[src/rtl/uart_tx_fifo.sv]
// uart_tx_fifo
//   First-word-fall-through byte buffer that sits directly in front of the UART
//   transmitter. A producer pushes words with a valid/ready handshake, and the
//   UART pops the head word with tx_vld/tx_rdy.
//
//   Ports
//     clk, reset    clock; synchronous active-high reset
//     flush         synchronous clear of the contents; takes priority over push/pop
//     in_vld/in_rdy/in_data   producer side (push = in_vld && in_rdy)
//     tx_vld/tx_rdy/tx_data   UART side (pop = tx_vld && tx_rdy); tx_data = head word
//     count         number of words stored
//     empty, full, almost_full (count >= AFULL_LVL)
//     underrun      sticky; set if a pop happens while the count register says
//                   empty (a pointer/count disagreement). Cleared by reset or flush.
module uart_tx_fifo #(
    parameter int DATA_BITS = 8,
    parameter int DEPTH     = 16,
    parameter int AFULL_LVL = 12
) (
    input  logic                         clk,
    input  logic                         reset,
    input  logic                         flush,
    input  logic                         in_vld,
    output logic                         in_rdy,
    input  logic [DATA_BITS-1:0]         in_data,
    output logic                         tx_vld,
    input  logic                         tx_rdy,
    output logic [DATA_BITS-1:0]         tx_data,
    output logic [$clog2(DEPTH+1)-1:0]   count,
    output logic                         empty,
    output logic                         full,
    output logic                         almost_full,
    output logic                         underrun
);

    localparam int IDX_W  = $clog2(DEPTH);
    localparam int PTR_WL = IDX_W + 1;
    localparam int CNT_W  = $clog2(DEPTH + 1);

    logic [DATA_BITS-1:0] mem [DEPTH];

    logic [PTR_WL-1:0] wr_ptr_q, wr_ptr_d;
    logic [PTR_WL-1:0] rd_ptr_q, rd_ptr_d;
    logic [CNT_W-1:0]  count_q, count_d;
    logic              underrun_q, underrun_d;

    logic ptr_empty;
    logic ptr_full;
    logic push;
    logic pop;

    // Extra MSB on each pointer distinguishes full from empty when indices match.
    assign ptr_empty = (wr_ptr_q == rd_ptr_q);
    assign ptr_full  = (wr_ptr_q[IDX_W-1:0] == rd_ptr_q[IDX_W-1:0]) &&
                       (wr_ptr_q[IDX_W] != rd_ptr_q[IDX_W]);

    assign in_rdy = !ptr_full && !flush;
    assign tx_vld = !ptr_empty;

    assign push = in_vld && in_rdy;
    assign pop  = tx_vld && tx_rdy && !flush;

    assign tx_data     = mem[rd_ptr_q[IDX_W-1:0]];
    assign count       = count_q;
    assign empty       = ptr_empty;
    assign full        = ptr_full;
    assign almost_full = (count_q >= CNT_W'(AFULL_LVL));
    assign underrun    = underrun_q;

    always_comb begin
        wr_ptr_d   = wr_ptr_q;
        rd_ptr_d   = rd_ptr_q;
        count_d    = count_q;
        underrun_d = underrun_q;
        if (flush) begin
            wr_ptr_d   = '0;
            rd_ptr_d   = '0;
            count_d    = '0;
            underrun_d = 1'b0;
        end else begin
            if (push) begin
                wr_ptr_d = wr_ptr_q + PTR_WL'(1);
            end
            if (pop) begin
                rd_ptr_d = rd_ptr_q + PTR_WL'(1);
            end
            if (push && !pop) begin
                count_d = count_q + CNT_W'(1);
            end else if (pop && !push) begin
                count_d = count_q - CNT_W'(1);
            end
            // Pointers claim data while the count says empty: internal fault.
            if (pop && (count_q == '0)) begin
                underrun_d = 1'b1;
            end
        end
    end

    always_ff @(posedge clk) begin
        if (reset) begin
            wr_ptr_q   <= '0;
            rd_ptr_q   <= '0;
            count_q    <= '0;
            underrun_q <= 1'b0;
        end else begin
            wr_ptr_q   <= wr_ptr_d;
            rd_ptr_q   <= rd_ptr_d;
            count_q    <= count_d;
            underrun_q <= underrun_d;
        end
    end

    // Storage is deliberately not reset; tx_data is don't-care while empty.
    always_ff @(posedge clk) begin
        if (push && !reset) begin
            mem[wr_ptr_q[IDX_W-1:0]] <= in_data;
        end
    end

    a_count_max : assert property (@(posedge clk) disable iff (reset)
        count_q <= CNT_W'(DEPTH));
    a_not_full_empty : assert property (@(posedge clk) disable iff (reset)
        !(ptr_full && ptr_empty));
    a_count_ptrs : assert property (@(posedge clk) disable iff (reset)
        count_q == CNT_W'(wr_ptr_q - rd_ptr_q));
    a_tx_stable : assert property (@(posedge clk) disable iff (reset)
        (tx_vld && !tx_rdy && !flush) |=> $stable(tx_data));

endmodule

[config.mk]
export PLATFORM = ihp-sg13g2
export DESIGN_NAME = uart_tx_fifo
export DESIGN_NICKNAME = d
export VERILOG_FILES = /design/src/rtl/uart_tx_fifo.sv
export SDC_FILE = /design/constraint.sdc
export NUM_CORES = 1
export LEC_CHECK = 0
export ABC_CLOCK_PERIOD_IN_PS = 3800
export CAP_MARGIN = 20
export CORE_ASPECT_RATIO = 0.7
export CORE_MARGIN = 25
export CORE_UTILIZATION = 30
export CTS_CLUSTER_SIZE = 7
export DETAILED_ROUTE_END_ITERATION = 10
export DONT_BUFFER_PORTS = 1
export PLACE_DENSITY_LB_ADDON = 0.12
export RECOVER_POWER = 25
export SLEW_MARGIN = 30
export SYNTH_ARGS = -nofsm -noshare
export SYNTH_HDL_FRONTEND = slang
export SYNTH_SLANG_ARGS = --single-unit
export TNS_END_PERCENT = 20
[constraint.sdc]
create_clock -name clk -period 3.8 [get_ports clk]
set_clock_uncertainty 0.1 [all_clocks]
set_input_delay 0.57 -clock clk [delete_from_list [all_inputs] [get_ports clk]]
set_output_delay 0.57 -clock clk [all_outputs]
set_load 0.03 [all_outputs]
[After elaboration in Yosys (flattened, before gate mapping)]
Memory sizes are Yosys's and may differ from the RTL's. A register that Yosys moved wholly into a read port is not among the register bits.
Cells that the tools add are included.
Storage, ports and cells
  flip-flop bits (word level): 16
  bits in writable memories: 128
  output and inout port bits: 19
  logic and storage cells: 37
  memories kept: 1
Memory list
  mem: depth 16, width 8, rd ports 1, clocked after Yosys merged registers in 1, wr ports 1, line 40  | logic [DATA_BITS-1:0] mem [DEPTH];
Operators by class
  add/subtract/negate cells: 4
  magnitude comparators: 1
  eq/ne operators: 3
  multiplexer cells: 6
  reductions and logical operators: 18
Operators with widths (count)
  $add 5x1->5 const B: 3
  $mux 5: 2
  $logic_and 1x1->1: 9
  $mux 4: 2
  $logic_not 1->1: 6
  $eq 5x5->1: 1
  $ge 5x4->1 const B: 1
  $logic_not 5->1: 1
  $sub 5x1->5 const B: 1
  $eq 4x4->1: 1
  $mux 1: 2
  $reduce_bool 2->1: 1
  $reduce_or 2->1: 1
  $ne 1x1->1: 1

[Longest topological paths before layout]
Gate-level depths: netlist of the first run.
  depth in word-level cells: 9
  gate-level depth with buffers: 9
  gate-level depth less buffers: 5

[Worst setup path before layout of the first run]
Ideal clock, no wire load.
  path kind: register to output
  from: reg (tool-made name)
  to: out tx_data[5]
  arrival time: 1.087 ns
  required time: 3.130 ns
  setup slack: 2.043 ns
  cell stages (with the launch flop): 5
  path buffers: 2
  cells stage by stage: dfrbpq_1 buf_1 buf_1 mux4_1 mux4_1
RTL lines
  to (decl): line 28  | output logic [DATA_BITS-1:0] tx_data,

==> results by stage, run 1 <==
Status:
- The flow ran to the end, but the final reports show violations.
- The checks that failed: max-fanout violations.

Drt:
- The residual antenna-violating net count after detailed routing is 0.
- Before antenna repair, the detailed router went through 4 iterations.
- After detailed routing, the number of remaining DRC violations is 0.
- Using the TritonRoute via totals, the vias-per-cell ratio works out to 6.01.
- The final route contains 4025 vias.
- The number of design-rule violations left by the first detailed-router iteration is 162.
- Dividing the detail-routed wire length by the instance count gives 36.5 um.
- The wire length after detailed routing is 24400 um.

Synth:
- Summing every instance area after synthesis gives 13200 um^2.
- Yosys instantiated no cell more often than sg13g2_dfrbpq_1.
- After synthesis, the most frequently instantiated cells are sg13g2_dfrbpq_1 (148), sg13g2_mux2_1 (140), sg13g2_mux4_1 (40), sg13g2_buf_1 (26), sg13g2_nor2_1 (18).
- The biggest area contributor in the post-synthesis netlist is sg13g2_dfrbpq_1.
- The register bit count reported by yosys is 148.
- By area the synthesized netlist is led by sg13g2_dfrbpq_1 (55%), sg13g2_mux2_1 (19%), sg13g2_mux4_1 (12%).
- The predominant post-synthesis flop cell is sg13g2_dfrbpq_1.
- Averaged over all synthesized cells, the footprint is 26.5 um^2.
- After synthesis, the largest area contributor takes up 54.9% of total cell area.
- The number of distinct standard cells referenced by the synthesized netlist is 31.
- After synthesis, flip-flops and latches occupy 54.9% of the total area.
- The number of instances in the synthesized netlist is 499.
- The synthesis warning total is 1.

STA:
- Setup repair after global routing left no endpoint under its margin.
- The total negative slack is 0 ps.
- Setup violations remaining at the end of the flow were counted as 0.
- The number of pins exceeding their max-slew limit in the final report is 0.
- The post-layout minimum cycle time is 2520 ps.
- Based on the critical path, the design can be clocked at up to 0.397 GHz.
- The final-report hold violation count came to 0.
- The max-fanout violation count is 1.
- The worst path uses 66.4% of the clock period.
- The transition at the pin with the smallest max-transition slack is 1190 ps.
- The remaining max-slew budget at the tightest pin is 52.5%.

Critical path:
- The register-to-register setup slack is 1420 ps.
- The number of cells on the worst reg-to-reg path is 5.
- The maximum single-stage delay on the critical path is 350 ps.
- The endpoint of the lowest-slack register-to-register path is mem[6][4].
- The worst setup path is launched from a flip-flop.
- The worst register-to-register path begins at rd_ptr_q[4].
- At the worst endpoint, the arrival time is 1850 ps.
- The cell family contributing the most delay on the critical path is buffers and inverters.
- The slowest stage of the critical path is the sg13g2_buf_1 cell.
- The worst setup path is captured at a primary output.
- Along the worst path, the maximum fanout reaches 8.
- The critical path contains buffers and inverters numbering 2 combined.
- The critical path in this run is classified as reg -> out.
- Traced cell by cell, the critical path runs through buf_1 -> buf_1 -> mux4_1 -> mux4_1.
- The critical path required time is 3130 ps.

GRT:
- The via count of the first global-routing pass is 4541.
- The total grt overflow is 0.
- The largest net degree at the start of global routing is 17.
- For this run, the total global-route usage over all layers was measured as 4.91%.
- The number of antenna violations at the first check in global routing is 0.
- The first global-routing pass estimated 36100 um of wire.

Power:
- Of the total power, the clock network draws 43.9%.
- Combinational cells account for 3.4% of the total power.
- The switching component of the power is 649 uW.
- The static power due to leakage is 1860 nW.
- The ratio of total power to cell area is 272 nW/um^2.
- The net switching share of the total power is 15.7%.
- The internal power of the cells totals 3.49 mW.
- Across the VDD grid, the largest voltage drop is 0.00212 V.
- The part of the power in registers is 52.7%.

Clocking:
- The number of buffers created by CTS is 49.
- The number of hold buffers added after CTS was 0.
- The clock tree from TritonCTS is done.
- The clock reaches the later pin of the worst-skew pair after 370 ps.
- The maximum number of buffers from clock root to sink is 3.
- The count of buffers added by post-CTS timing repair for setup is 0.
- After clock tree synthesis, the clock-pin slew on the worst setup and hold paths is 20 ps.
- Gates resized during post-CTS repair numbered 0.
- The tree is rooted in a sg13g2_buf_8.
- The total clock sinks is 148.
- The depth of the CTS H-tree is 5.

Die:
- The starting density of the core is 30.4%.
- In this run the count of I/O pins placed on the die edge is 32.
- The well-tap cell count is 0.
- The area of the core is 43500 um^2.
- The overall die height is 226 um.
- The floorplan has 46 rows.
- The die covers 67800 um^2.
- The die width is 301 um.

Final layout:
- Compared with the post-synthesis result, the final layout area differs by 15.4%.
- The number of nets in the layout is 673.
- The post-layout utilization of the core is 35.0%.
- The number of antenna diodes in the final layout is 0.
- The fraction of layout cells with a size suffix above 1 is 8.51%.

Worst hold path:
- The path class of the tightest hold or removal check is reg -> reg.
- The worst min-delay path endpoint is mem[12][5].
- In this run the most critical hold path is launched from mem[12][5].
- The number of instances on the worst hold path is 1.

Flow run:
- The max-cap check violation count is 0.

Place:
- The placed wire-length estimate after detailed placement is 16700 um.
- During placement, the flow inserted port buffers numbering 0.
- The congestion estimate from routability-driven global placement came to 0.460.
metrics by stage:
step                      hold slack [ps]  cells  setup WS [ps]  total power, mW  instance area (um^2)
after floorplan                       198    646           2040             2.33                 14300
after global placement                208    609           1220             2.34                 13700
after detailed placement              211    609           1210             2.34                 13700
after CTS                             194    670           1200             4.16                 15300
after global routing                  178    670           1140             4.26                 15200
final                                 214    670           1280             4.14                 15200
power groups by stage:
stage	Combinational (mW)	Clock (mW)	Sequential (mW)
4_1_cts	0.142	1.84	2.18
3_3_place_gp	0.141	0	2.20
6_report	0.140	1.82	2.18
5_1_grt	0.154	1.92	2.18
3_5_place_dp	0.141	0	2.20
2_1_floorplan	0.135	0	2.19
registers in the layout, indices dropped and copies added (netlist names), named ones only:
register,count
underrun,1
rd_ptr_q,5
count,5
wr_ptr_q,5
mem,128
worst max path at each step:
stage,start,end,cells past startpoint
after floorplan,flip-flop,tx_data[5],4
after global placement,flush,mem[5][4],5
final,flip-flop,tx_data[1],4
after global routing,flip-flop,tx_data[1],4
after detailed placement,flush,mem[5][0],5
after CTS,flip-flop,tx_data[1],4
per-layer routing:
layer,global-route usage [%],routed length [um]
Metal2,10.7,11800
Metal3,9.02,12400
Metal4,0,218
Metal5,0,0
layout by cell type (no fill, tap or decap), drive strengths merged, types with 2 or more instances in the layout:
| master | synthesis | layout |
|---|---|---|
| a21o | 6 | 6 |
| a21oi | 10 | 10 |
| and2 | 5 | 5 |
| buf | 55 | 67 |
| dfrbpq | 148 | 148 |
| inv | 7 | 19 |
| mux2 | 140 | 140 |
| mux4 | 40 | 40 |
| nand2 | 9 | 9 |
| nand2b | 4 | 4 |
| nand3 | 6 | 6 |
| nand4 | 6 | 6 |
| nor2 | 18 | 18 |
| nor2b | 2 | 2 |
| nor3 | 15 | 15 |
| nor4 | 3 | 3 |
| o21ai | 6 | 6 |
| tiehi | 1 | 148 |
| xnor2 | 9 | 9 |
| xor2 | 2 | 2 |
cell type report:
class,count,area [um^2]
clock buffer,49,1500
clock inverter,12,65.3
tie,148,1070
inverter,7,38.1
multi-input combinational,288,5170
fill,2671,28200
sequential,148,7250
timing repair buffer,18,132
logic make-up after synthesis:
group / Yosys count / synth area share, %
AO/OA/AOI/OAI: 23 / 1.76
multiplexers: 180 / 30.8
other: 1 / 0.0550
flip-flops: 148 / 54.9
buffers and inverters: 62 / 5.73
XOR/XNOR: 11 / 1.21
AND/OR/NAND/NOR: 74 / 5.58
Power figures use the tool's default switching activity.
==> run 2: changes to the inputs <==
Settings changed: ABC_AREA set to 1, ABC_CLOCK_PERIOD_IN_PS 3800 to 2300.
Clock period 3.8 ns to 2.3 ns, I/O delays scaled along.
==> results by stage, run 2 <==
Status:
- The run finished, with violations left.
- The final reports fail on max-fanout violations.

STA:
- The total negative slack was 0 ps (unchanged).
- The max-fanout violation count is 1 (unchanged).
- The final-report hold violation count is 0 (unchanged).
- Setup repair after global routing left no endpoint under its margin.
- The period utilization is 91.9%.
- The remaining max-slew budget at the tightest pin came to 81.0% (+29 points).
- The transition at the pin with the smallest max-transition slack is 476 ps (-716 ps).
- The final setup violation count is 0 (unchanged).
- Derived from the worst setup path, the maximum achievable clock frequency is 0.473 GHz.
- The worst path in the final design needs a cycle of 2110 ps, including I/O delays and setup.
- The number of pins exceeding their max-slew limit in the final report is 0 (unchanged).

Die:
- The starting density of the core came to 30.5% (+0.083 points).
- The well-tap cell count came to 0 (unchanged).
- The die area is 68100 um^2 (+0.38%).
- The die width was 301 um (+0.19%).
- The number of primary I/O pins came to 32 (unchanged).
- The overall die height is 226 um (+0.18%).
- The number of placement rows is 46 (unchanged).
- The area of the core is 43600 um^2 (+0.19%).

Final layout:
- The finished layout cell area is 16000 um^2 (+5.0%).
- In the layout the commonest cells are sg13g2_o21ai_1 (183), sg13g2_nand2_1 (158), sg13g2_dfrbpq_1 (148), sg13g2_tiehi (148), sg13g2_inv_1 (88).
- From synthesis to final layout, the design area changed by 20.6%.
- The leading cell type in the layout, fill and taps excluded is sg13g2_o21ai_1.
- The number of fill cells came to 2839 (+6.3%).
- The fraction of layout cells with a size suffix above 1 is 8.30% (-0.20 points).
- The post-layout utilization of the core is 36.7% (+1.7 points).
- The total inserted antenna cells is 0 (unchanged).
- The post-route non-filler standard cell count came to 1096 (+64%).
- The number of nets in the layout was 1099 (+63%).
- The flip-flop count of the largest register after layout is 128 (unchanged).

Place:
- The number of cells after detailed placement is 1035 (+70%).
- The routability-driven placement congestion ratio is 0.471 (+2.3%).
- The placement-stage cell area is 14500 um^2 (+5.7%).
- The placed wire-length estimate after detailed placement is 21500 um (+29%).
- The count of input and output buffers is 0 (unchanged).

Critical path:
- The critical path in this run is classified as reg -> out.
- Traced cell by cell, the critical path runs through buf_1 -> buf_1 -> nand2_1 -> nand3_1 -> nand3_1 -> a22oi_1 -> buf_8.
- The buffer and inverter count on the worst path is 3 (+1).
- The cell count along the critical path is 7 (+3).
- The slowest library cell on the worst path is sg13g2_dfrbpq_1.
- The number of cells on the worst reg-to-reg path is 11 (+6).
- The startpoint of the worst-slack reg-to-reg timing path is wr_ptr_q[1].
- The cell class contributing the biggest share of worst-path delay is buffers and inverters.
- The critical path required time is 1860 ps (-1270 ps).
- The maximum single-stage delay on the critical path is 260 ps (-90 ps).
- The register-to-register setup slack was 260 ps (-1160 ps).
- The worst setup path is launched from a flip-flop.
- STA classifies the critical path endpoint as a primary output.
- The largest driver fanout on the critical path is 8 (unchanged).
- The arrival time at the worst endpoint was 1670 ps (-180 ps).
- The worst register-to-register path ends at mem[9][5].

Drt:
- The wire length after detailed routing is 28000 um (+15%).
- The residual antenna-violating net count after detailed routing is 0 (unchanged).
- The average wire per standard cell came to 25.6 um (-30%).
- The detailed-routing iteration count for the pre-antenna-repair pass is 4 (unchanged).
- The DRC violation count after routing is 0 (unchanged).
- The number of design-rule violations left by the first detailed-router iteration is 169 (+4.3%).
- The ratio of routed vias to standard cells was 5.41 (-9.9%).
- The number of vias in the routed layout is 5930 (+47%).

Synth:
- Of all cell types, the one taking the most synthesized area is sg13g2_dfrbpq_1.
- The most frequently used cell type in the post-synthesis netlist is sg13g2_o21ai_1.
- The synthesis warning total is 1 (unchanged).
- The register bit count reported by yosys came to 148 (unchanged).
- The area share of the leading cell type in the synthesized netlist was 54.6% (-0.26 points).
- After synthesis, the most frequently instantiated cells are sg13g2_o21ai_1 (183), sg13g2_nand2_1 (152), sg13g2_dfrbpq_1 (148), sg13g2_inv_1 (77), sg13g2_nand3_1 (67).
- The mean instance size in the synthesized netlist is 15.7 um^2 (-41%).
- The most used flip-flop cell after synthesis is sg13g2_dfrbpq_1.
- By area the synthesized netlist is led by sg13g2_dfrbpq_1 (55%), sg13g2_o21ai_1 (13%), sg13g2_nand2_1 (8.3%).
- The number of instances in the synthesized netlist is 847 (+70%).
- The cell area after synthesis was 13300 um^2 (+0.47%).
- The number of distinct standard cells referenced by the synthesized netlist was 28 (-9.7%).
- The sequential area share after synthesis was 54.6% (-0.26 points).

Flow run:
- The max-cap check violation count is 0 (unchanged).

Worst hold path:
- The number of instances on the worst hold path came to 2 (+1).
- The path with the worst hold slack has its endpoint at mem[1][4].
- The worst hold path begins at in_data[4].
- The path class of the tightest hold or removal check is in -> reg.

GRT:
- The total global-route track usage is 5.64% (+0.73 points).
- The largest net degree at the start of global routing is 17 (unchanged).
- The total grt overflow is 0 (unchanged).
- The via count of the first global-routing pass is 6384 (+41%).
- The first-pass GRT wire length is 42900 um (+19%).
- The number of antenna violations at the first check in global routing is 0 (unchanged).

Clocking:
- The depth of the CTS H-tree was 5 (unchanged).
- The clock-pin slew on the worst setup and hold paths is 30 ps (about the same).
- TritonCTS built the clock tree.
- The number of buffers added to fix hold violations after cts came to 0 (unchanged).
- The number of buffers created by CTS is 49 (unchanged).
- The total clock sinks came to 148 (unchanged).
- The maximum number of buffers from clock root to sink is 3 (unchanged).
- Clock tree synthesis selected as its root buffer the cell sg13g2_buf_8.
- The clock latency on the worst-skew pair is 370 ps (about the same).

Power:
- The clock network fraction of design power came to 44.4% (+0.5 points).
- The internal power of the cells was 5.70 mW (+63%).
- The worst vdd rail ir drop is 0.00508 V (+140%).
- The combinational group share of total power is 3.3% (about the same).
- The switching component of the power is 1.13 mW (+74%).
- The ratio of total power to cell area was 427 nW/um^2 (+57%).
- The total power after layout was 6.83 mW (+65%).
- The part of the power in registers is 52.4% (-0.3 points).
- The net switching share of the total power is 16.5% (+0.86 points).
- The static power due to leakage was 1790 nW (-4.0%).
## run 2: changes by cell type after synthesis, moves of 28 or more
cell	change
sg13g2_mux4_1	-40
sg13g2_o21ai_1	+177
sg13g2_mux2_1	-140
sg13g2_nand3_1	+61
sg13g2_a21oi_1	+48
sg13g2_nand2_1	+143
sg13g2_nand2_2	+28
sg13g2_inv_1	+70
## run 2: metal layers
metal | up-vias | wire length [um] | global-route usage, %
Metal4 | 4 | 111 | 0
Metal2 | 2653 | 13100 | 11.6
Metal5 | - | 10 | 0
Metal3 | 29 | 14800 | 11.0
Metal1 | 3244 | - | -
## run 2: timing repair
action                                  4_1_cts  5_1_grt
endpoints found under the setup margin        0        6
endpoints found under the hold margin         0        0
setup buffers                                 0        0
resized for setup                             0        5
## run 2: how the worst max path moves through the flow
| stage | start | endpoint | slack [ps] |
|---|---|---|---|
| after floorplan | wr_ptr_q[1] | count[3] | 720 |
| after global placement | wr_ptr_q[1] | mem[12][3] | 460 |
| after detailed placement | wr_ptr_q[1] | mem[12][3] | 440 |
| after CTS | flip-flop | tx_data[4] | 70 |
| after global routing | flip-flop | tx_data[5] | 10 |
| final | flip-flop | tx_data[3] | 190 |
## run 2: cells by family (layout without fill, tap and decap cells)
family,after synthesis,in the layout,synth area share [%]
other cells,1,148,0.0547
simple gates,316,316,20.1
buf+inv,134,236,8.03
xor+xnor,6,6,0.656
flops,148,148,54.6
compound gates,242,242,16.6
## run 2: cell type report
class,instances,area (um^2),share of cell area (%)
clock inverter,12,65.3,0.408
multi-input combinational,564,4900,30.6
sequential,148,7250,45.3
tie,148,1070,6.71
timing repair buffer,97,778,4.87
clock buffer,49,1500,9.40
inverter,78,428,2.68
## run 2: stage by stage
step | setup slack, ps | hold slack, ps
after floorplan | 719 | 166
after global placement | 459 | 176
after detailed placement | 438 | 181
after CTS | 68.6 | 25.5
after global routing | 14.4 | 9.54
final | 186 | 40.1
## run 2: power by group through the flow
stage          logic (mW)  clock network [mW]  registers, mW
2_1_floorplan       0.146                   0           3.60
3_3_place_gp        0.227                   0           3.60
3_5_place_dp        0.227                   0           3.60
4_1_cts             0.228                3.06           3.57
5_1_grt             0.255                3.21           3.58
6_report            0.223                3.03           3.58
==> run 3: changes to the inputs <==
Settings changed: ABC_CLOCK_PERIOD_IN_PS 2300 to 2200.
Clock period 2.3 ns to 2.2 ns, I/O delays scaled along.
==> results by stage, run 3 (synthesis results as in run 2) <==
Drt:
- The wire length after detailed routing is 28000 um (about the same).
- The number of design-rule violations left by the first detailed-router iteration is 180 (+6.5%).
- The residual antenna-violating net count after detailed routing came to 0 (unchanged).
- The average wire per standard cell is 25.5 um (-0.34%).
- The DRC violation count after routing is 0 (unchanged).
- The number of vias in the routed layout is 5883 (-0.79%).
- The ratio of routed vias to standard cells came to 5.35 (-1.2%).
- The detailed-routing iteration count for the pre-antenna-repair pass is 4 (unchanged).

GRT:
- The largest net degree at the start of global routing was 17 (unchanged).
- The via count of the first global-routing pass was 6287 (-1.5%).
- The number of antenna violations at the first check in global routing is 0 (unchanged).
- The total global-route track usage is 5.66% (+0.015 points).
- The total grt overflow is 0 (unchanged).
- The first-pass GRT wire length is 43200 um (+0.62%).

STA:
- The post-layout minimum cycle time is 2050 ps.
- The total negative slack is 0 ps (unchanged).
- The period utilization is 93.0%.
- The final setup violation count is 0 (unchanged).
- The remaining max-slew budget at the tightest pin was 87.3% (+6.3 points).
- The final-report hold violation count is 0 (unchanged).
- The transition at the pin with the smallest max-transition slack is 319 ps (-157 ps).
- The number of pins exceeding their max-slew limit in the final report came to 0 (unchanged).
- Setup repair after global routing could not meet its margin everywhere.
- Static timing analysis puts the maximum clock frequency at 0.489 GHz.
- The max-fanout violation count was 1 (unchanged).

Power:
- The clock network fraction of design power was 44.3% (about the same).
- The total power after layout is 7.14 mW (+4.6%).
- The internal power of the cells is 5.97 mW (+4.7%).
- The ratio of total power to cell area was 444 nW/um^2 (+4.0%).
- The part of the power in registers is 52.4% (about the same).
- The net switching share of the total power is 16.4% (-0.10 points).
- The worst vdd rail ir drop is 0.0144 V (+180%).
- The combinational group share of total power was 3.4% (about the same).
- The static power due to leakage came to 1780 nW (-0.39%).
- The switching component of the power is 1.17 mW (+3.9%).

Critical path:
- The worst setup path is launched from a flip-flop.
- The critical path required time is 1770 ps (-90 ps).
- The slowest library cell on the worst path is sg13g2_dfrbpq_1.
- The endpoint type of the worst setup path is a primary output.
- The maximum single-stage delay on the critical path was 220 ps (-40 ps).
- The critical path is of the reg -> out type.
- The most frequent cell on the critical path is sg13g2_nand3_1.
- Walking the worst path, the cells encountered are buf_1 -> buf_2 -> nand2_1 -> nand3_1 -> nand3_1 -> and2_1 -> a22oi_1 -> buf_8.
- The largest driver fanout on the critical path is 8 (unchanged).
- The arrival time at the worst endpoint is 1620 ps (-50 ps).
- The cell class contributing the biggest share of worst-path delay is buffers and inverters.
- The buffer and inverter count on the worst path is 3 (unchanged).

Status:
- The flow ran to the end, but the final reports show violations.
- The checks that failed: max-fanout violations.

Die:
- The area of the core is 43600 um^2 (unchanged).
- The well-tap cell count is 0 (unchanged).
- The number of primary I/O pins is 32 (unchanged).
- The die area is 68100 um^2 (unchanged).
- The die width is 301 um (unchanged).
- The overall die height is 226 um (unchanged).
- The number of placement rows was 46 (unchanged).
- The starting density of the core is 30.5% (unchanged).

Final layout:
- The area growth from synthesis to layout is 21.2%.
- The fraction of layout cells with a size suffix above 1 is 8.73% (+0.42 points).
- The finished layout cell area is 16100 um^2 (+0.52%).
- The total inserted antenna cells came to 0 (unchanged).
- The number of nets in the layout was 1103 (+0.36%).
- Leaving out fill and tap cells, the most frequent cells in the layout are sg13g2_o21ai_1 (183), sg13g2_nand2_1 (163), sg13g2_tiehi (148).
- The post-layout utilization of the core is 36.9% (+0.19 points).
- The flip-flop count of the largest register after layout is 128 (unchanged).
- The leading cell type in the layout, fill and taps excluded is sg13g2_o21ai_1.

Flow run:
- The max-cap check violation count is 0 (unchanged).

Clocking:
- The clock latency on the worst-skew pair came to 370 ps (about the same).
- The total clock sinks came to 148 (unchanged).
- The depth of the CTS H-tree was 5 (unchanged).
- The root buffer cell chosen for the clock tree is sg13g2_buf_8.
- The number of buffers created by CTS is 49 (unchanged).
- The clock tree from TritonCTS is done.
- The maximum number of buffers from clock root to sink is 3 (unchanged).
- The clock-pin slew on the worst setup and hold paths is 30 ps (about the same).

Worst hold path:
- The type of the tightest min-delay check is in -> reg.

Place:
- The placement-stage cell area was 14500 um^2 (+0.34%).
- The routability-driven placement congestion ratio was 0.471 (unchanged).
- The placed wire-length estimate after detailed placement is 21300 um (-0.71%).
- The count of input and output buffers came to 0 (unchanged).
[run 3: changes by cell type in the layout (fill, tap and decap cells not counted), sizes merged]
cell and delta:
buf +2, dlygate4sd3 +2
[run 3: path summary, 6_finish.rpt]
path                                   from         end  slack (ps)  cells past startpoint
worst max-delay path              flip-flop  tx_data[3]         150                      8
worst max register to register  wr_ptr_q[1]   mem[8][6]         250                     10
worst min-delay path             in_data[7]  mem[10][7]          30                      2
worst min register to register   mem[14][0]  mem[14][0]         180                      2
[run 3: area by class of cell]
| class | instances | area (um^2) |
|---|---|---|
| multi-input combinational | 564 | 4890 |
| inverter | 78 | 428 |
| sequential | 148 | 7250 |
| clock buffer | 49 | 1500 |
| timing repair buffer | 101 | 867 |
| tie | 148 | 1070 |
| clock inverter | 12 | 65.3 |
| fill | 2856 | 27500 |
[run 3: per-layer routing]
| metal | track usage [%] | part of all wire [%] | vias to the layer above | wire [um] |
|---|---|---|---|---|
| Metal1 | - | - | 3254 | - |
| Metal2 | 11.9 | 48 | 2602 | 13500 |
| Metal3 | 10.8 | 51 | 27 | 14400 |
| Metal4 | 0 | 0.60 | 0 | 168 |
| Metal5 | 0 | 0 | - | 0 |
[run 3: worst register-to-register path, stage delays in order (launching register included)]
cell and delay [ps]:
sg13g2_dfrbpq_1 220, sg13g2_xnor2_1 120, sg13g2_nand2_1 60, sg13g2_nor2_1 60, sg13g2_nand2b_2 30, sg13g2_nand3_1 170
sg13g2_nor3_1 160, sg13g2_nor2b_1 280, sg13g2_nand2_1 280, sg13g2_buf_1 200, sg13g2_o21ai_1 120
[run 3: what timing repair did]
item,4_1_cts,5_1_grt
pin swaps,0,2
setup endpoints to repair,2,8
gates resized for setup,1,8
hold buffers,1,1
setup buffers,0,0
endpoints found under the hold margin,1,1
[run 3: power by group through the flow]
stage / Combinational (mW) / Clock (mW) / Sequential [mW]
5_1_grt: 0.275 / 3.34 / 3.74
3_3_place_gp: 0.242 / 0 / 3.77
4_1_cts: 0.244 / 3.20 / 3.74
3_5_place_dp: 0.242 / 0 / 3.77
6_report: 0.241 / 3.16 / 3.74
2_1_floorplan: 0.152 / 0 / 3.76
[run 3: through the flow]
stage	setup WS [ps]	cells	hold WS (ps)
after global placement	388	1037	178
after detailed placement	356	1037	180
after global routing	-13.9	1100	18.4
after CTS	19.7	1099	2.61
final	155	1100	32.8
after floorplan	619	994	166
